This design was run with modified .lib files in place of the original ASAP7 PDK's. Gate delays, capacitances and power were changed (see the excerpt below), so these are not the results of the original ASAP7. The PDK's .lef, .gds and wire RC files are unchanged.

**config.mk**
```make
export PLATFORM = asap7
export DESIGN_NAME = mem_access_unit
export DESIGN_NICKNAME = d
export VERILOG_FILES = /design/src/rtl/mem_access_unit.sv
export SDC_FILE = /design/constraint.sdc
export NUM_CORES = 1
export LEC_CHECK = 0
export ABC_AREA = 1
export BUFFER_PORTS_ARGS = -buffer_cell BUFx4_ASAP7_75t_R
export CAP_MARGIN = 20
export CORE_MARGIN = 1.5
export CORE_UTILIZATION = 56
export CORNER = TC
export DETAILED_ROUTE_END_ITERATION = 8
export PLACE_DENSITY = 0.85
export SETUP_SLACK_MARGIN = 2.0
export SLEW_MARGIN = 10
export SYNTH_ARGS = -nofsm -noshare
export SYNTH_HDL_FRONTEND = slang
export SYNTH_SLANG_ARGS = --single-unit
export TC_NLDM_LIB_FILES = /design/modified/asap7sc7p5t_AO_RVT_TT_nldm_211120.lib /design/modified/asap7sc7p5t_INVBUF_RVT_TT_nldm_220122.lib /design/modified/asap7sc7p5t_OA_RVT_TT_nldm_211120.lib /design/modified/asap7sc7p5t_SIMPLE_RVT_TT_nldm_211120.lib /design/modified/asap7sc7p5t_SEQ_RVT_TT_nldm_220123.lib
```
**constraint.sdc**
```tcl
# times in ps, capacitances in fF
create_clock -name clk -period 240 [get_ports clk]
set_input_delay 12 -clock clk [delete_from_list [all_inputs] [get_ports clk]]
set_output_delay 12 -clock clk [all_outputs]
set_load 1 [all_outputs]
```
**src/rtl/mem_access_unit.sv**
```systemverilog
// mem_access_unit: byte/half/word load-store unit with read-modify-write sub-word stores; define MAU_ALIGN_CHECK_EN to reject misaligned half/word accesses
`ifndef ADDR_BYTES
`define ADDR_BYTES 10
`endif
module mem_access_unit #(
  parameter int ADDR_BYTES = `ADDR_BYTES
) (
  input  logic                  clk,
  input  logic                  rst,
  input  logic                  req_valid,
  output logic                  req_ready,
  input  logic                  req_we,
  input  logic [1:0]            req_size,
  input  logic                  req_signed,
  input  logic [31:0]           req_addr,
  input  logic [31:0]           req_wdata,
  output logic                  resp_valid,
  output logic [31:0]           resp_rdata,
  output logic                  resp_err,
  output logic                  mem_wena,
  output logic                  mem_rena,
  output logic [ADDR_BYTES-1:0] mem_addr,
  output logic [31:0]           mem_wdata,
  input  logic [31:0]           mem_rdata
);
  typedef enum logic [2:0] {IDLE, RD, WR, RMW_RD, RESP} state_t;
  state_t state, state_nx;
  logic r_we, r_signed;
  logic [1:0] r_size;
  logic [ADDR_BYTES+1:0] r_addr;
  logic [31:0] r_wdata, r_rdata, ld_data, st_data;
  logic [7:0] ld_b;
  logic [15:0] ld_h;
  logic req_bad, unused_addr_hi;
  assign unused_addr_hi = ^req_addr[31:ADDR_BYTES+2];
`ifdef MAU_ALIGN_CHECK_EN
  assign req_bad = req_size == 2'b11 || (req_size == 2'b01 && req_addr[0]) || (req_size == 2'b10 && req_addr[1:0] != 2'b00);
`else
  assign req_bad = req_size == 2'b11;
`endif
  // state register; reset aborts any in-flight request
  always_ff @(posedge clk or negedge rst)
    if (!rst) state <= IDLE;
    else state <= state_nx;
  // next state and memory/handshake outputs decoded from state
  always_comb begin
    state_nx = state;
    case (state)
      IDLE:    if (req_valid) state_nx = req_bad ? RESP : !req_we ? RD : req_size == 2'b10 ? WR : RMW_RD;
      RD:      state_nx = RESP;
      RMW_RD:  state_nx = WR;
      WR:      state_nx = RESP;
      default: state_nx = IDLE;
    endcase
    req_ready = state == IDLE;
    resp_valid = state == RESP;
    mem_rena = state == RD || state == RMW_RD;
    mem_wena = state == WR && r_we;
    mem_addr = state == IDLE ? '0 : r_addr[ADDR_BYTES+1:2];
    mem_wdata = state == WR ? st_data : '0;
  end
  // load lane extraction with extension, and store lane merge into the read word
  always_comb begin
    ld_b = mem_rdata[{r_addr[1:0], 3'b000} +: 8];
    ld_h = mem_rdata[{r_addr[1], 4'b0000} +: 16];
    ld_data = r_size == 2'b00 ? {{24{r_signed & ld_b[7]}}, ld_b} :
              r_size == 2'b01 ? {{16{r_signed & ld_h[15]}}, ld_h} : mem_rdata;
    st_data = r_size == 2'b10 ? r_wdata : r_rdata;
    if (r_size == 2'b00) st_data[{r_addr[1:0], 3'b000} +: 8] = r_wdata[7:0];
    if (r_size == 2'b01) st_data[{r_addr[1], 4'b0000} +: 16] = r_wdata[15:0];
  end
  // request capture, read-modify-write capture and response registers
  always_ff @(posedge clk or negedge rst)
    if (!rst) begin
      r_we <= 1'b0;
      r_size <= 2'b00;
      r_signed <= 1'b0;
      r_addr <= '0;
      r_wdata <= '0;
      r_rdata <= '0;
      resp_rdata <= '0;
      resp_err <= 1'b0;
    end else begin
      if (state == IDLE && req_valid) begin
        r_we <= req_we;
        r_size <= req_size;
        r_signed <= req_signed;
        r_addr <= req_addr[ADDR_BYTES+1:0];
        r_wdata <= req_wdata;
        if (req_bad) begin
          resp_rdata <= '0;
          resp_err <= 1'b1;
        end
      end
      if (state == RD) begin
        resp_rdata <= ld_data;
        resp_err <= 1'b0;
      end
      if (state == RMW_RD) r_rdata <= mem_rdata;
      if (state == WR) begin
        resp_rdata <= '0;
        resp_err <= 1'b0;
      end
    end
endmodule

```
**asap7_excerpts/config.mk**
```make
# Excerpt of asap7/config.mk
# The design's config.mk overrides what is set with ?=.
export DONT_USE_CELLS          = *x1p*_ASAP7* *xp*_ASAP7*
export DONT_USE_CELLS          += SDF* ICG*
export IO_PLACER_H             ?= M4
export IO_PLACER_V             ?= M5
export MIN_ROUTING_LAYER       ?= M2
export MIN_CLK_ROUTING_LAYER   ?= M4
export MAX_ROUTING_LAYER       ?= M7
```
**asap7_excerpts/tech.lef**
```lef
# Excerpt of asap7/lef/asap7_tech_1x_201209.lef
LAYER M2
  TYPE ROUTING ;
  DIRECTION HORIZONTAL ;
  WIDTH 0.018 ;
  PITCH 0.045 0.036 ;
END M2
LAYER M3
  TYPE ROUTING ;
  DIRECTION VERTICAL ;
  PITCH 0.036 ;
  WIDTH 0.018 ;
END M3
LAYER M4
  TYPE ROUTING ;
  DIRECTION HORIZONTAL ;
  PITCH 0.048 ;
  WIDTH 0.024 ;
END M4
LAYER M5
  TYPE ROUTING ;
  DIRECTION VERTICAL ;
  PITCH 0.048 ;
  WIDTH 0.024 ;
END M5
LAYER M6
  TYPE ROUTING ;
  DIRECTION HORIZONTAL ;
  PITCH 0.064 ;
  WIDTH 0.032 ;
END M6
LAYER M7
  TYPE ROUTING ;
  DIRECTION VERTICAL ;
  PITCH 0.064 ;
  WIDTH 0.032 ;
  TYPE ROUTING ;
  DIRECTION VERTICAL ;
END M7
# Excerpt of asap7/lef/asap7sc7p5t_28_R_1x_220121a.lef
SITE asap7sc7p5t
  CLASS CORE ;
  SIZE 0.054 BY 0.270 ;
END asap7sc7p5t
```
**asap7_excerpts/setRC.tcl**
```tcl
# Excerpt of asap7/setRC.tcl
# kohm/um and fF/um, for estimates until the routed wires are extracted.
set_layer_rc -layer M2 -resistance 4.62311E-02 -capacitance 1.84542E-01
set_layer_rc -layer M3 -resistance 3.63251E-02 -capacitance 1.53955E-01
set_layer_rc -layer M4 -resistance 2.03083E-02 -capacitance 1.89434E-01
set_layer_rc -layer M5 -resistance 1.93005E-02 -capacitance 1.71593E-01
set_layer_rc -layer M6 -resistance 1.18619E-02 -capacitance 1.76146E-01
set_layer_rc -layer M7 -resistance 1.25311E-02 -capacitance 1.47030E-01
set_wire_rc -signal -resistance 3.23151E-02 -capacitance 1.73323E-01
set_wire_rc -clock -resistance 5.13971E-02 -capacitance 1.44549E-01
```
**asap7_excerpts/modified/cells.lib**
```liberty
/* modified .lib (not the original values) */
/* Excerpt of the modified library that the flow read. It holds, for a selection of cell families,
   the type with the most instances after synthesis of run 1. Some cells of the worst setup path
   after layout of run 1 are included. Some of that path's arcs have their delay table, with only
   the index points near the path's slews and loads. Where several tables fit an arc's edges, the
   slowest sets its delay; tables that set no delay on this path are left out. Further tables are
   examples, with their first few index points only. All files have the units and conditions of the
   first. Other cells, attributes and tables are omitted. */
/* /design/modified/asap7sc7p5t_AO_RVT_TT_nldm_211120.lib (modified) */
library (asap7sc7p5t_AO_RVT_TT_nldm_211120) {
  delay_model : table_lookup;
  capacitive_load_unit (1,ff);
  leakage_power_unit : "1pW";
  time_unit : "1ps";
  voltage_unit : "1V";
  nom_voltage : 0.7;
  lu_table_template (delay_template_7x7_x1) {
    variable_1 : input_net_transition;
    variable_2 : total_output_net_capacitance;
  }
  power_lut_template (power_template_7x7_x1) {
    variable_1 : input_transition_time;
    variable_2 : total_output_net_capacitance;
  }
  cell (AO21x1_ASAP7_75t_R) {
    area : 0.08748;
    leakage_power () {
      value : 152.88;
    }
    pin (Y) {
      direction : output;
      function : "(A1 * A2) + (B)";
      max_capacitance : 46.08;
      timing () {
        related_pin : "B";
        timing_sense : positive_unate;
        timing_type : combinational;
        when : "(!A1 * A2)";
        cell_fall (delay_template_7x7_x1) {
          index_1 ("10, 20");
          index_2 ("0.72, 1.44");
          values ( \
            "14.338, 16.3214", \
            "16.0013, 17.9716" \
          );
        }
      }
      internal_power () {
        related_pin : "B";
        when : "(!A1 * !A2)";
        rise_power (power_template_7x7_x1) {
          index_1 ("5, 10, 20");
          index_2 ("0.72, 1.44, 2.88");
          values ( \
            "0.075804, 0.0788445, 0.0813337", \
            "0.072684, 0.0755528, 0.0781335", \
            "0.069627, 0.0720448, 0.0753015" \
          );
        }
      }
    }
    pin (A1) {
      direction : input;
      capacitance : 0.500422;
      rise_capacitance : 0.500422;
      fall_capacitance : 0.492731;
    }
    pin (A2) {
      direction : input;
      capacitance : 0.513018;
      rise_capacitance : 0.513018;
      fall_capacitance : 0.512649;
    }
    pin (B) {
      direction : input;
      capacitance : 0.513663;
      rise_capacitance : 0.508059;
      fall_capacitance : 0.513663;
    }
  }
}
/* /design/modified/asap7sc7p5t_INVBUF_RVT_TT_nldm_220122.lib (modified) */
library (asap7sc7p5t_INVBUF_RVT_TT_nldm_211120) {
  lu_table_template (delay_template_7x7_x1) {
    variable_1 : input_net_transition;
    variable_2 : total_output_net_capacitance;
  }
  cell (BUFx2_ASAP7_75t_R) {
    area : 0.0729;
    leakage_power () {
      value : 114.598;
    }
    pin (Y) {
      direction : output;
      function : "A";
      max_capacitance : 92.16;
    }
    pin (A) {
      direction : input;
      capacitance : 0.357967;
      rise_capacitance : 0.357967;
      fall_capacitance : 0.357934;
    }
  }
  cell (BUFx6f_ASAP7_75t_R) {
    area : 0.1458;
    pin (Y) {
      direction : output;
      function : "A";
      max_capacitance : 184.32;
      timing () {
        related_pin : "A";
        timing_sense : positive_unate;
        timing_type : combinational;
        cell_rise (delay_template_7x7_x1) {
          index_1 ("20, 40");
          index_2 ("5.76, 11.52");
          values ( \
            "16.5992, 19.7798", \
            "20.393, 23.6087" \
          );
        }
      }
    }
    pin (A) {
      direction : input;
      capacitance : 0.805923;
      rise_capacitance : 0.805132;
      fall_capacitance : 0.805923;
    }
  }
  cell (INVx1_ASAP7_75t_R) {
    area : 0.04374;
    leakage_power () {
      value : 48.0893;
    }
    pin (Y) {
      direction : output;
      function : "!A";
      max_capacitance : 46.08;
    }
    pin (A) {
      direction : input;
      capacitance : 0.502142;
      rise_capacitance : 0.502142;
      fall_capacitance : 0.501914;
    }
  }
  cell (INVx2_ASAP7_75t_R) {
    area : 0.05832;
    pin (Y) {
      direction : output;
      function : "!A";
      max_capacitance : 92.16;
      timing () {
        related_pin : "A";
        timing_sense : negative_unate;
        timing_type : combinational;
        cell_fall (delay_template_7x7_x1) {
          index_1 ("10, 20, 40");
          index_2 ("1.44, 2.88, 5.76");
          values ( \
            "7.67522, 10.3313, 15.2347", \
            "10.0748, 13.6263, 19.012", \
            "13.2298, 18.1384, 25.4431" \
          );
        }
      }
    }
    pin (A) {
      direction : input;
      capacitance : 0.966176;
      rise_capacitance : 0.966176;
      fall_capacitance : 0.965204;
    }
  }
}
/* /design/modified/asap7sc7p5t_OA_RVT_TT_nldm_211120.lib (modified) */
library (asap7sc7p5t_OA_RVT_TT_nldm_211120) {
  lu_table_template (delay_template_7x7_x1) {
    variable_1 : input_net_transition;
    variable_2 : total_output_net_capacitance;
  }
  cell (OA21x2_ASAP7_75t_R) {
    area : 0.10206;
    leakage_power () {
      value : 241.838;
    }
    pin (Y) {
      direction : output;
      function : "(A1 * B) + (A2 * B)";
      max_capacitance : 92.16;
      timing () {
        related_pin : "A1";
        timing_sense : positive_unate;
        timing_type : combinational;
        cell_rise (delay_template_7x7_x1) {
          index_1 ("5, 10, 20");
          index_2 ("1.44, 2.88");
          values ( \
            "18.5107, 21.7472", \
            "19.8454, 23.0797", \
            "22.7505, 25.9356" \
          );
        }
      }
    }
    pin (A1) {
      direction : input;
      capacitance : 0.521403;
      rise_capacitance : 0.514316;
      fall_capacitance : 0.521403;
    }
    pin (A2) {
      direction : input;
      capacitance : 0.549798;
      rise_capacitance : 0.548889;
      fall_capacitance : 0.549798;
    }
    pin (B) {
      direction : input;
      capacitance : 0.538295;
      rise_capacitance : 0.538295;
      fall_capacitance : 0.531204;
    }
  }
}
/* /design/modified/asap7sc7p5t_SIMPLE_RVT_TT_nldm_211120.lib (modified) */
library (asap7sc7p5t_SIMPLE_RVT_TT_nldm_211120) {
  lu_table_template (delay_template_7x7_x1) {
    variable_1 : input_net_transition;
    variable_2 : total_output_net_capacitance;
  }
  power_lut_template (power_template_7x7_x1) {
    variable_1 : input_transition_time;
    variable_2 : total_output_net_capacitance;
  }
  cell (AND3x1_ASAP7_75t_R) {
    area : 0.08748;
    leakage_power () {
      value : 177.338;
    }
    pin (Y) {
      direction : output;
      function : "(A * B * C)";
      max_capacitance : 46.08;
      timing () {
        related_pin : "A";
        timing_sense : positive_unate;
        timing_type : combinational;
        cell_rise (delay_template_7x7_x1) {
          index_1 ("5, 10, 20");
          index_2 ("0.72, 1.44, 2.88");
          values ( \
            "21.6842, 25.4287, 31.8327", \
            "22.967, 26.7584, 33.0888", \
            "25.8044, 29.4869, 35.8796" \
          );
        }
      }
    }
    pin (A) {
      direction : input;
      capacitance : 0.418726;
      rise_capacitance : 0.418262;
      fall_capacitance : 0.418726;
    }
    pin (B) {
      direction : input;
      capacitance : 0.392641;
      rise_capacitance : 0.392641;
      fall_capacitance : 0.384182;
    }
    pin (C) {
      direction : input;
      capacitance : 0.392126;
      rise_capacitance : 0.392126;
      fall_capacitance : 0.382887;
    }
  }
  cell (NAND2x1_ASAP7_75t_R) {
    area : 0.08748;
    leakage_power () {
      value : 152.363;
    }
    pin (Y) {
      direction : output;
      function : "(!A) + (!B)";
      max_capacitance : 46.08;
      timing () {
        related_pin : "A";
        timing_sense : negative_unate;
        timing_type : combinational;
        cell_rise (delay_template_7x7_x1) {
          index_1 ("5, 10, 20");
          index_2 ("0.72, 1.44");
          values ( \
            "11.8299, 15.2091", \
            "13.7854, 17.2756", \
            "17.9558, 21.3801" \
          );
        }
      }
    }
    pin (A) {
      direction : input;
      capacitance : 0.752539;
      rise_capacitance : 0.752539;
      fall_capacitance : 0.725018;
    }
    pin (B) {
      direction : input;
      capacitance : 0.752652;
      rise_capacitance : 0.751521;
      fall_capacitance : 0.752652;
    }
  }
  cell (NOR2x1_ASAP7_75t_R) {
    area : 0.08748;
    leakage_power () {
      value : 112.426;
    }
    pin (Y) {
      direction : output;
      function : "(!A * !B)";
      max_capacitance : 46.08;
      timing () {
        related_pin : "B";
        timing_sense : negative_unate;
        timing_type : combinational;
        cell_fall (delay_template_7x7_x1) {
          index_1 ("10, 20, 40");
          index_2 ("0.72, 1.44, 2.88");
          values ( \
            "8.1548, 10.3875, 14.8003", \
            "10.5139, 13.3507, 17.8803", \
            "13.7505, 17.617, 23.5839" \
          );
        }
      }
      internal_power () {
        related_pin : "B";
        rise_power (power_template_7x7_x1) {
          index_1 ("5, 10, 20");
          index_2 ("0.72, 1.44");
          values ( \
            "0.266855, 0.272085", \
            "0.258394, 0.266442", \
            "0.252585, 0.256873" \
          );
        }
      }
    }
    pin (A) {
      direction : input;
      capacitance : 0.851156;
      rise_capacitance : 0.819182;
      fall_capacitance : 0.851156;
    }
    pin (B) {
      direction : input;
      capacitance : 0.864603;
      rise_capacitance : 0.864603;
      fall_capacitance : 0.862503;
    }
  }
  cell (NOR2x2_ASAP7_75t_R) {
    area : 0.1458;
    pin (Y) {
      direction : output;
      function : "(!A * !B)";
      max_capacitance : 92.16;
      timing () {
        related_pin : "B";
        timing_sense : negative_unate;
        timing_type : combinational;
        cell_rise (delay_template_7x7_x1) {
          index_1 ("20, 40");
          index_2 ("2.88, 5.76, 11.52");
          values ( \
            "14.409, 19.6089, 29.8417", \
            "18.4461, 25.1541, 35.6738" \
          );
        }
      }
    }
    pin (A) {
      direction : input;
      capacitance : 1.64117;
      rise_capacitance : 1.58324;
      fall_capacitance : 1.64117;
    }
    pin (B) {
      direction : input;
      capacitance : 1.74321;
      rise_capacitance : 1.74321;
      fall_capacitance : 1.73699;
    }
  }
  cell (OR3x1_ASAP7_75t_R) {
    area : 0.08748;
    leakage_power () {
      value : 167.937;
    }
    pin (Y) {
      direction : output;
      function : "(A) + (B) + (C)";
      max_capacitance : 46.08;
      timing () {
        related_pin : "A";
        timing_sense : positive_unate;
        timing_type : combinational;
        cell_fall (delay_template_7x7_x1) {
          index_1 ("5, 10, 20");
          index_2 ("0.72, 1.44, 2.88");
          values ( \
            "16.4773, 18.7779, 22.5794", \
            "17.1428, 19.444, 23.2335", \
            "18.9798, 21.2755, 25.0603" \
          );
        }
      }
    }
    pin (A) {
      direction : input;
      capacitance : 0.449547;
      rise_capacitance : 0.449547;
      fall_capacitance : 0.447953;
    }
    pin (B) {
      direction : input;
      capacitance : 0.420327;
      rise_capacitance : 0.411725;
      fall_capacitance : 0.420327;
    }
    pin (C) {
      direction : input;
      capacitance : 0.420544;
      rise_capacitance : 0.411139;
      fall_capacitance : 0.420544;
    }
  }
  cell (TIEHIx1_ASAP7_75t_R) {
    area : 0.04374;
    leakage_power () {
      value : 0.78915;
    }
    pin (H) {
      direction : output;
      function : "1";
    }
  }
}
/* /design/modified/asap7sc7p5t_SEQ_RVT_TT_nldm_220123.lib (modified) */
library (asap7sc7p5t_SEQ_RVT_TT_nldm_220123) {
  lu_table_template (delay_template_7x7) {
    variable_1 : input_net_transition;
    variable_2 : total_output_net_capacitance;
  }
  power_lut_template (passive_power_template_7x1) {
    variable_1 : input_transition_time;
  }
  cell (DFFASRHQNx1_ASAP7_75t_R) {
    area : 0.37908;
    leakage_power () {
      value : 262.585;
    }
    pin (QN) {
      direction : output;
      function : "IQN";
      max_capacitance : 46.08;
      timing () {
        related_pin : "CLK";
        timing_sense : non_unate;
        timing_type : rising_edge;
        cell_rise (delay_template_7x7) {
          index_1 ("5, 10");
          index_2 ("0.72, 1.44, 2.88, 5.76");
          values ( \
            "53.8503, 59.2962, 68.2517, 83.0641", \
            "55.6612, 61.1054, 70.0669, 84.8803" \
          );
        }
      }
    }
    pin (CLK) {
      direction : input;
      capacitance : 0.388835;
      rise_capacitance : 0.388835;
      fall_capacitance : 0.387321;
      internal_power () {
        when : "(!D * !RESETN * !SETN * !QN)";
        rise_power (passive_power_template_7x1) {
          index_1 ("5, 10, 20");
          values ( \
            "0.224292, 0.221851, 0.217752" \
          );
        }
      }
    }
    pin (D) {
      direction : input;
      capacitance : 0.47181;
      rise_capacitance : 0.47181;
      fall_capacitance : 0.469354;
    }
    pin (RESETN) {
      direction : input;
      capacitance : 0.621424;
      rise_capacitance : 0.621424;
      fall_capacitance : 0.619352;
    }
    pin (SETN) {
      direction : input;
      capacitance : 0.906738;
      rise_capacitance : 0.904882;
      fall_capacitance : 0.906738;
    }
    ff (IQN,IQNN) {
      clear : "!SETN";
      clocked_on : "CLK";
      next_state : "!D";
      preset : "!RESETN";
    }
  }
}
```
(results with the modified .lib)
### After elaboration in Yosys (flattened, before gate mapping)

Cells that the tools add are included.

* bits of input ports: 103
* bits in registers: 116
* word-level logic and storage cells: 59

* equal/unequal tests: 9
* reduce and logical (&&, ||, !) cells: 9
* multiplexer cells: 22
* bitwise operators: 2
* $add $sub $neg: 2
* shift operators: 6

Operator list (count)
* two-way mux 32 bit: 10
* bitwise mux 32 bit: 2
* variable shift 16 x 7 -> 32 bit, first input constant: 1
* variable shift 8 x 7 -> 32 bit, first input constant: 1
* indexed part select 16 x 7 -> 32 bit: 1
* indexed part select 32 x 6 -> 16 bit: 1
* indexed part select 32 x 6 -> 8 bit: 1
* indexed part select 8 x 7 -> 32 bit: 1
* negator 5 -> 7 bit: 2
* two-way mux 10 bit: 1
* one-hot mux 3 bit (3 select lines): 1
* equality test 2 bit, second input constant: 3
* equality test 3 x 2 -> 1 bit, second input constant: 2
* two-way mux 3 bit: 2
* nonzero test 3 bit: 2
* two-way mux 1 bit: 5
* equality test 3 x 1 -> 1 bit, second input constant: 1
* equality test 3 bit, second input constant: 1
* logical NOT 3 bit: 1
* AND 1 bit: 2
* equality test 2 x 1 -> 1 bit, second input constant: 1
* logical AND 1 bit: 2
* logical NOT 2 bit: 1
* two-way mux 2 bit: 1
* other kinds (4): 4

### Logic depth before layout (Yosys ltp)

Gate-level depths: netlist of run 1.

* depth after elaboration: 7
* gate-level depth with buffers: 10
* depth with buffers taken out: 7

### Least setup slack after synthesis of run 1

No wires, ideal clock.

* kind: register to register
* from: register state[1]
* to: register r_addr[0]
* arrival time: 200.4 ps
* clock period less this slack: 219.6 ps
* stages on the path, launching flop included: 8
* setup time: 19.3 ps
* data required time: 220.7 ps
* path slack: 20.4 ps
* buffers on the path: 3
* path through: DFFASRHQNx1 > INVx1 > OR3x1 > NOR2x1 > BUFx2 > BUFx2 > BUFx2 > AO21x1

* word-level cells in the longest chain between the ends: 2

Ends and longest elaborated chain
* start, declared: line 27 `state_t state, state_nx;`
* start signal, assigned: line 44 `else state <= state_nx;`
* logical NOT 3 bit: line 84 `if (state == IDLE && req_valid) begin`
* logical AND 1 bit: line 84
* end signal, assigned: line 88 `r_addr <= req_addr[ADDR_BYTES+1:0];`
* end, declared: line 30 `logic [ADDR_BYTES+1:0] r_addr;`

No other way between the ends.
A chain may end at the register's enable or synchronous reset.

### Worst setup path after layout of run 1

* from: register r_size[0]
* to: output port mem_wdata[30]

* word-level cells in the longest chain between the ends: 7
* elaborated cells on any way between the ends: 9

Ends and longest elaborated chain
* start, declared: line 29 `logic [1:0] r_size;`
* start signal, assigned: line 86 `r_size <= req_size;`
* equality test 2 bit: line 68 `st_data = r_size == 2'b10 ? r_wdata : r_rdata;`
* two-way mux 32 bit: line 68
* bitwise mux 32 bit: line 69 `if (r_size == 2'b00) st_data[{r_addr[1:0], 3'b000} +: 8] = r_wdata[7:0];`
* two-way mux 32 bit: line 69
* bitwise mux 32 bit: line 70 `if (r_size == 2'b01) st_data[{r_addr[1], 4'b0000} +: 16] = r_wdata[15:0];`
* two-way mux 32 bit *: line 70
* two-way mux 32 bit *: line 60 `mem_wdata = state == WR ? st_data : '0;`
* end, declared: line 23 `output logic [31:0] mem_wdata,`

Mark *: on every way between the ends. The rest lies on a longest branch, timed or not.

### Use of the excerpt's cells after synthesis of run 1

Instances and area
* AO21x1: count 145, area 12.685 µm²
* DFFASRHQNx1: count 116, area 43.973 µm²
* INVx1: count 111, area 4.855 µm²
* NOR2x1: count 110, area 9.623 µm²
* BUFx2: count 64, area 4.666 µm²
* NAND2x1: count 28, area 2.449 µm²
* OR3x1: count 26, area 2.274 µm²
* OA21x2: count 16, area 1.633 µm²
* AND3x1: count 7, area 0.612 µm²
* INVx2: count 6, area 0.350 µm²
* BUFx6f: count 1, area 0.146 µm²
* NOR2x2: count 1, area 0.146 µm²
* TIEHIx1: count 1, area 0.044 µm²
* other types (12): count 196, area 24.655 µm²
* all cells: count 828, area 108.111 µm²

### Slew, load and delay along the final worst setup path of run 1

With extracted wires. A load is pins plus wire; the timer also models wire resistance, so a delay can differ from the table's value at that load.

* kind: register to output
* launch clock arrival: 53.1 ps

Arcs
* DFFASRHQNx1: arc CLK to QN, edge in and out rise to rise, input wire delay 0.0 ps, slew at the input 8.6 ps, output load 2.17 fF, arc delay 65.1 ps
* INVx2: arc A to Y, edge in and out rise to fall, input wire delay 0.3 ps, slew at the input 35.1 ps, output load 5.35 fF, arc delay 22.4 ps
* NOR2x2: arc B to Y, edge in and out fall to rise, input wire delay 1.0 ps, slew at the input 28.3 ps, output load 4.63 fF, arc delay 19.3 ps
* BUFx6f: arc A to Y, edge in and out rise to rise, input wire delay 0.6 ps, slew at the input 26.5 ps, output load 9.11 fF, arc delay 18.6 ps
* NOR2x1: arc B to Y, edge in and out rise to fall, input wire delay 2.3 ps, slew at the input 16.3 ps, output load 0.63 fF, arc delay 9.3 ps
* AO21x1: arc B to Y, edge in and out fall to fall, input wire delay 0.1 ps, slew at the input 11.7 ps, output load 0.53 fF, arc delay 14.1 ps
* OR3x1: arc A to Y, edge in and out fall to fall, input wire delay 0.0 ps, slew at the input 5.9 ps, output load 1.01 fF, arc delay 17.5 ps
* AOI21x1: arc A2 to Y, edge in and out fall to rise, input wire delay 0.1 ps, slew at the input 8.9 ps, output load 0.92 fF, arc delay 7.8 ps
* BUFx4: arc A to Y, edge in and out rise to rise, input wire delay 0.1 ps, slew at the input 16.6 ps, output load 1.34 fF, arc delay 19.2 ps

* arrival time: 251.1 ps
* data required time: 228.0 ps
* path slack: -23.1 ps

(results with the modified .lib)
==> flow_metrics.env, run 1 <==
export IMPL_rr_startpoint="state[1]"
export IMPL_cell_internal_pwr_uw=2740
export IMPL_route_detailed_vias_per_inst=6.88
export IMPL_worstSetupEndpointType="output pin"
export IMPL_share_of_power_burned_in_combinational_logic_pct=59.2
export IMPL_clock_power_share_pct=17.9
export IMPL_clkLatencyLatePin_ps=54
export IMPL_ys_ff_latch=116
export IMPL_routed_via_count=9642
export IMPL_startpoint_to_endpoint_class_of_the_critical_path="register to output pin"
export IMPL_synthesis_instances=828
export IMPL_worst_path_dominant_cell_family="flip-flops"
export IMPL_power_net_switching_uw=1510
export IMPL_core_area_um2=191
export IMPL_startpoint="r_size[0]"
export IMPL_cts_tree="built"
export IMPL_ant_nets=0
export IMPL_die_area_um2=285
export IMPL_port_buffers=161
export IMPL_drt_drc_violations_left=0
export IMPL_synth_sequential_area_ratio_pct=40.7
export IMPL_total_power_divided_by_cell_area_mw_per_mm2=27100
export IMPL_critical_path_arrival_ps=251
export IMPL_hold_path_endpoint="resp_rdata[6]"
export IMPL_timing_clock_skew_ps=4.74
export IMPL_antenna_diode_count=0
export IMPL_chipWidth_um=16.9
export IMPL_r2r_worst_path_cells=9
export IMPL_pwr_share_seq_pct=22.8
export IMPL_setup_repair_after_global_routing_missed_its_margin="yes"
export IMPL_timing_critical_path_from_type="register"
export IMPL_routed_wl_per_cell_um=2.19
export IMPL_slew_hr_pct=23.5
export IMPL_hold_worst_slack_ps=3.02
export IMPL_critPathBufInv=3
export IMPL_vdd_ir_drop_max_mv=9.15
export IMPL_residual_overflow_from_global_routing=0
export IMPL_post_synth_num_cell_types=25
export IMPL_layout_cells_most_common="BUFx2_ASAP7_75t_R"
export IMPL_ctsHtreeMaxLevel=4
export IMPL_timing_hold_worst_start="mem_rdata[22]"
export IMPL_period_minus_slack_ps=263
export IMPL_syn_area_per_cell_um2=0.131
export IMPL_syn2layout_area_growth_pct=45.3
export IMPL_worst_hold_path_num_cells=5
export IMPL_maxClockFrequency_ghz=3.80
export IMPL_grt_max_degree=73
export IMPL_first_pass_grt_wire_length_um=4750
export IMPL_finalWorstSetupSlack_ps=-23.1
export IMPL_grtUsageTotal_pct=13.0
export IMPL_placer_s_final_routability_congestion_estimate=0.558
export IMPL_cts_buffers_inserted=17
export IMPL_layout_cells_most_common_list="BUFx2_ASAP7_75t_R (185), AO21x1_ASAP7_75t_R (143), BUFx4_ASAP7_75t_R (136), DFFASRHQNx1_ASAP7_75t_R (116), TIEHIx1_ASAP7_75t_R (116)"
export IMPL_layout_worst_path_cycle_share_pct=110
export IMPL_cts_sinks=116
export IMPL_fraction_of_final_layout_cells_with_drive_strength_greater_than_1_pct=39.6
export IMPL_placement_rows=51
export IMPL_pins_over_slew_limit=0
export IMPL_cpMaxStageDelayCell="DFFASRHQNx1_ASAP7_75t_R"
export IMPL_syn_cell_area_um2=108
export IMPL_die_boundary_height_um=16.9
export IMPL_final_net_count=1390
export IMPL_grt_pass1_vias=9102
export IMPL_dp_final_hpwl_um=1960
export IMPL_drt_initial_drc_count=274
export IMPL_violations_in_the_final_reports="negative setup slack"
export IMPL_worstReg2RegEnd="r_wdata[4]"
export IMPL_worst_slew_pin_transition_ps=245
export IMPL_clk_pin_slew_ps=9
export IMPL_rrSetupSlack_ps=6
export IMPL_crit_fanout=8
export IMPL_critical_path_max_stage_delay_ps=65
export IMPL_initial_util_pct=56.6
export IMPL_synth_warnings=1
export IMPL_clock_root_buffer="BUFx4_ASAP7_75t_R"
export IMPL_critical_path_cell_chain="INVx2 -> NOR2x2 -> BUFx6f -> NOR2x1 -> AO21x1 -> OR3x1 -> AOI21x1 -> BUFx4"
export IMPL_ios=182
export IMPL_count_of_non_filler_cells_in_the_finished_layout=1401
export IMPL_clk_path_buf_depth=2
export IMPL_hold_path_class="input pin to register"
export IMPL_power_leakage_uw=0.131
export IMPL_critical_path_required_ps=228
export IMPL_max_cap_violations=0
export IMPL_routed_wire_length_um=3060
export IMPL_timing_final_setup_violations=32
export IMPL_sw_ratio_pct=35.5
export IMPL_placed_cells=1158
export IMPL_hold_violations=0
export IMPL_outcome="finished, violations left"
export IMPL_detail_route_first_pass_iterations=4
[routing by layer]
layer	global-route usage (%)	wire length, µm	vias to the layer above
M1	-	-	3500
M2	27.7	928	5107
M3	27.9	1610	881
M4	3.86	386	150
M5	3.79	138	4
M6	0	3	0
M7	0	0	-
[cell families (layout without fill, tap and decap cells)]
family                 count (synthesis)  after routing  synth area share (%)
and+or+nand+nor                      199            199                  16.3
DFF                                  116            116                  40.7
AOI/OAI and AO/OA                    312            312                  32.2
buffers and inverters                200            556                  10.8
other                                  1            116                0.0405
[how the worst max path moves through the flow]
| stage | endpoint | slack (ps) | cells after the start |
|---|---|---|---|
| 2_1_floorplan | r_addr[0] | 20 | 7 |
| 3_3_place_gp | mem_wdata[7] | 20 | 5 |
| 3_5_place_dp | mem_wdata[5] | 17 | 5 |
| 4_1_cts | mem_wdata[30] | -19 | 8 |
| 5_1_grt | mem_wdata[27] | -33 | 7 |
| 6_report | mem_wdata[30] | -23 | 8 |
[state kept, by name, summed over array words and instances, names as in the netlist]
register    cells
r_rdata        32
state           3
resp_rdata     32
resp_err        1
r_we            1
r_addr         12
r_size          2
r_signed        1
r_wdata        32
[worst min-delay path: stages]
cell,delay (ps)
BUFx2_ASAP7_75t_R,11
BUFx4_ASAP7_75t_R,20
AOI21x1_ASAP7_75t_R,7
AOI21x1_ASAP7_75t_R,5
OR2x2_ASAP7_75t_R,13
[area by class of cell]
type / instances / area (µm²)
repair buffers: 408 / 40.5
multi-input cells: 511 / 53.5
inverters: 117 / 5.41
flip-flops and latches: 116 / 44.0
well taps: 102 / 2.97
clock buffers: 26 / 5.25
fillers: 707 / 34.0
clock inverters: 5 / 0.379
tie cells: 116 / 5.07
[power by group through the flow]
stage | combinational [µW] | clock, µW | sequential [µW]
2_1_floorplan | 1520 | 0 | 918
3_3_place_gp | 1940 | 0 | 960
3_5_place_dp | 1960 | 0 | 964
4_1_cts | 2430 | 759 | 962
5_1_grt | 2610 | 782 | 983
6_report | 2520 | 762 | 970
[synthesized netlist by cell type, drive strengths merged]
cell type / count / share of area, %
AOI22: 17 / 2.3
DFFASRHQN: 116 / 41
OR4: 1 / 0.094
OR3: 26 / 2.1
AOI21: 78 / 8.4
OA211: 1 / 0.11
AO21: 145 / 12
OA21: 16 / 1.5
OAI21: 15 / 1.6
BUF: 83 / 6.0
TIEHI: 1 / 0.040
AND3: 7 / 0.57
AND2: 2 / 0.16
NOR2: 111 / 9.0
OR2: 22 / 1.8
INV: 117 / 4.8
AOI211: 39 / 6.3
AO31: 1 / 0.22
NAND2: 30 / 2.5
[stage by stage]
step                TNS, ps  util, %  setup WS [ps]  instance area [µm²]  total power (µW)
floorplan                 0        -           20.4                  113              2440
global placement          0     68.6           19.7                  131              2900
detailed placement        0     68.6           17.3                  131              2930
CTS                    -366     81.7          -19.4                  156              4160
global route           -799     82.2          -32.7                  157              4380
finish                 -543     82.2          -23.1                  157              4250
[timing repair]
item | in CTS | in global routing
setup buffers | 17 | 5
resized for setup | 99 | 7
setup endpoints to repair | 43 | 65
cloned | 6 | 1
hold buffers | 182 | 2
endpoints found under the hold margin | 167 | 2
pin swaps | 9 | 1
No activity file was read; power rests on OpenSTA's default activity.
==> run 2, diff against run 1 <==
--- a/config.mk
+++ b/config.mk
@@ -13,6 +13,7 @@
 export CORNER = TC
 export DETAILED_ROUTE_END_ITERATION = 8
 export PLACE_DENSITY = 0.85
+export REMOVE_ABC_BUFFERS = 1
 export SETUP_SLACK_MARGIN = 2.0
 export SLEW_MARGIN = 10
 export SYNTH_ARGS = -nofsm -noshare
(results with the modified .lib)
==> flow_metrics.env, run 2 (synthesis results as in run 1) <==
export IMPL_grt_pass1_vias=9182
export IMPL_final_net_count=1402
export IMPL_antenna_diode_count=0
export IMPL_grt_max_degree=59
export IMPL_critical_path_required_ps=228
export IMPL_timing_final_setup_violations=32
export IMPL_grtUsageTotal_pct=13.2
export IMPL_die_area_um2=285
export IMPL_timing_clock_skew_ps=3.56
export IMPL_use_m2_pct=27.9
export IMPL_cts_buffers_inserted=17
export IMPL_period_minus_slack_ps=262
export IMPL_hold_path_class="input pin to register"
export IMPL_clk_pin_slew_ps=10
export IMPL_rr_startpoint="state[1]"
export IMPL_dp_final_hpwl_um=1930
export IMPL_outcome="finished, violations left"
export IMPL_worstReg2RegEnd="resp_rdata[15]"
export IMPL_nFillCells=707
export IMPL_ant_nets=0
export IMPL_violations_in_the_final_reports="negative setup slack"
export IMPL_vdd_ir_drop_max_mv=9.01
export IMPL_ctsHtreeMaxLevel=4
export IMPL_first_pass_grt_wire_length_um=4800
export IMPL_groute_layer_m4_usage_pct=4.14
export IMPL_syn2layout_area_growth_pct=47.1
export IMPL_worst_slew_pin_transition_ps=192
export IMPL_chipWidth_um=16.9
export IMPL_layout_top_registers="r_rdata: 32 flops, r_wdata: 32 flops, resp_rdata: 32 flops"
export IMPL_clock_root_buffer="BUFx4_ASAP7_75t_R"
export IMPL_critical_path_arrival_ps=250
export IMPL_routed_wire_length_um=3290
export IMPL_layout_worst_path_cycle_share_pct=109
export IMPL_port_buffers=161
export IMPL_max_cap_violations=0
export IMPL_routed_via_count=9889
export IMPL_total_cell_area_at_the_placement_stage_um2=132
export IMPL_drt_initial_drc_count=266
export IMPL_pins_over_slew_limit=0
export IMPL_setup_repair_after_global_routing_missed_its_margin="yes"
export IMPL_drt_drc_violations_left=0
export IMPL_timing_critical_path_from_type="register"
export IMPL_ios=182
export IMPL_worstSetupEndpointType="output pin"
export IMPL_total_power_divided_by_cell_area_mw_per_mm2=27200
export IMPL_core_area_um2=191
export IMPL_finalWorstSetupSlack_ps=-21.9
export IMPL_final_area_um2=159
export IMPL_layout_cells_most_common="BUFx2_ASAP7_75t_R"
export IMPL_placement_rows=51
export IMPL_detail_route_first_pass_iterations=4
export IMPL_rrSetupSlack_ps=4
export IMPL_most_congested_layer_reported_by_global_routing="M3"
export IMPL_routed_wl_per_cell_um=2.33
export IMPL_clk_path_buf_depth=2
export IMPL_layout_cells_most_common_list="BUFx2_ASAP7_75t_R (186), AO21x1_ASAP7_75t_R (143), BUFx4_ASAP7_75t_R (127), DFFASRHQNx1_ASAP7_75t_R (116), TIEHIx1_ASAP7_75t_R (116)"
export IMPL_residual_overflow_from_global_routing=0
export IMPL_power_leakage_uw=0.134
export IMPL_placer_s_final_routability_congestion_estimate=0.563
export IMPL_cts_tree="built"
export IMPL_hold_violations=0
export IMPL_grt_use_m3_pct=28.7
export IMPL_slew_hr_pct=39.9
export IMPL_crit_path_end="mem_wdata[27]"
export IMPL_fraction_of_final_layout_cells_with_drive_strength_greater_than_1_pct=40.5
export IMPL_maxClockFrequency_ghz=3.82
export IMPL_startpoint_to_endpoint_class_of_the_critical_path="register to output pin"
export IMPL_initial_util_pct=56.6
export IMPL_route_detailed_vias_per_inst=6.99
export IMPL_cts_sinks=116
export IMPL_hold_worst_slack_ps=1.87
export IMPL_r2r_worst_path_cells=7
export IMPL_startpoint="r_size[0]"
export IMPL_die_boundary_height_um=16.9
export IMPL_crit_fanout=9
export IMPL_clkLatencyLatePin_ps=54
==> run 2: changes by cell type in the layout (fill, tap and decap cells not counted), sizes merged <==
cell	delta
AND2	+1
AO21	+1
BUF	+6
INV	+5
==> run 2: timing repair <==
action / 4_1_cts / 5_1_grt
hold endpoints to repair: 153 / 4
resized for setup: 79 / 53
hold buffers: 181 / 4
setup buffers: 17 / 10
pin swaps: 14 / 8
cloned: 8 / 1
endpoints found under the setup margin: 43 / 59
==> run 2: report_power, final <==
group / total (µW) / switching [µW] / internal (µW)
clock network: 716 / 222 / 495
registers: 969 / 190 / 780
logic: 2640 / 1170 / 1470
total: 4320 / 1580 / 2750
==> run 2: how the worst min path moves through the flow <==
stage          cells past startpoint           from            end
2_1_floorplan                      0            rst      r_addr[0]
3_3_place_gp                       2    req_size[0]       state[0]
3_5_place_dp                       2    req_size[0]       state[0]
4_1_cts                            5  mem_rdata[22]  resp_rdata[6]
5_1_grt                            5  mem_rdata[19]  resp_rdata[3]
6_report                           5  mem_rdata[19]  resp_rdata[3]
==> run 2: cell type report <==
class	count	area, µm²	share of cell area (%)
clock buffer	22	4.58	2.88
tap	102	2.97	1.87
sequential	116	44.0	27.6
tie	116	5.07	3.19
timing repair buffer	418	42.2	26.5
inverter	117	5.45	3.43
clock inverter	10	0.802	0.504
multi-input combinational	513	54.0	34.0
==> run 2: per-stage QoR <==
step / std cells / total power [µW] / util [%] / setup TNS, ps / worst slack, ps
floorplan: 860 / 2260 / - / -24007 / -288
global placement: 1161 / 2910 / 68.9 / 0 / 14.4
detailed placement: 1161 / 2940 / 68.9 / 0 / 10.7
CTS: 1399 / 4080 / 81.5 / -400 / -16.3
global route: 1414 / 4440 / 83.2 / -707 / -28.6
finish: 1414 / 4320 / 83.2 / -516 / -21.9
==> run 2: worst max-delay path, stage by stage (launching register included) <==
cell and delay (ps):
DFFASRHQNx1_ASAP7_75t_R 64, INVx2_ASAP7_75t_R 19, NOR2x2_ASAP7_75t_R 23, BUFx12f_ASAP7_75t_R 19, NOR2x1_ASAP7_75t_R 11, AO21x1_ASAP7_75t_R 15, OR3x1_ASAP7_75t_R 20, AOI21x1_ASAP7_75t_R 9
BUFx6f_ASAP7_75t_R 14
==> run 2: layer usage <==
metal,up-vias,routed length (µm)
M7,-,0
M2,5249,958
M4,137,456
M3,975,1750
M5,0,127
M1,3528,-
M6,0,0
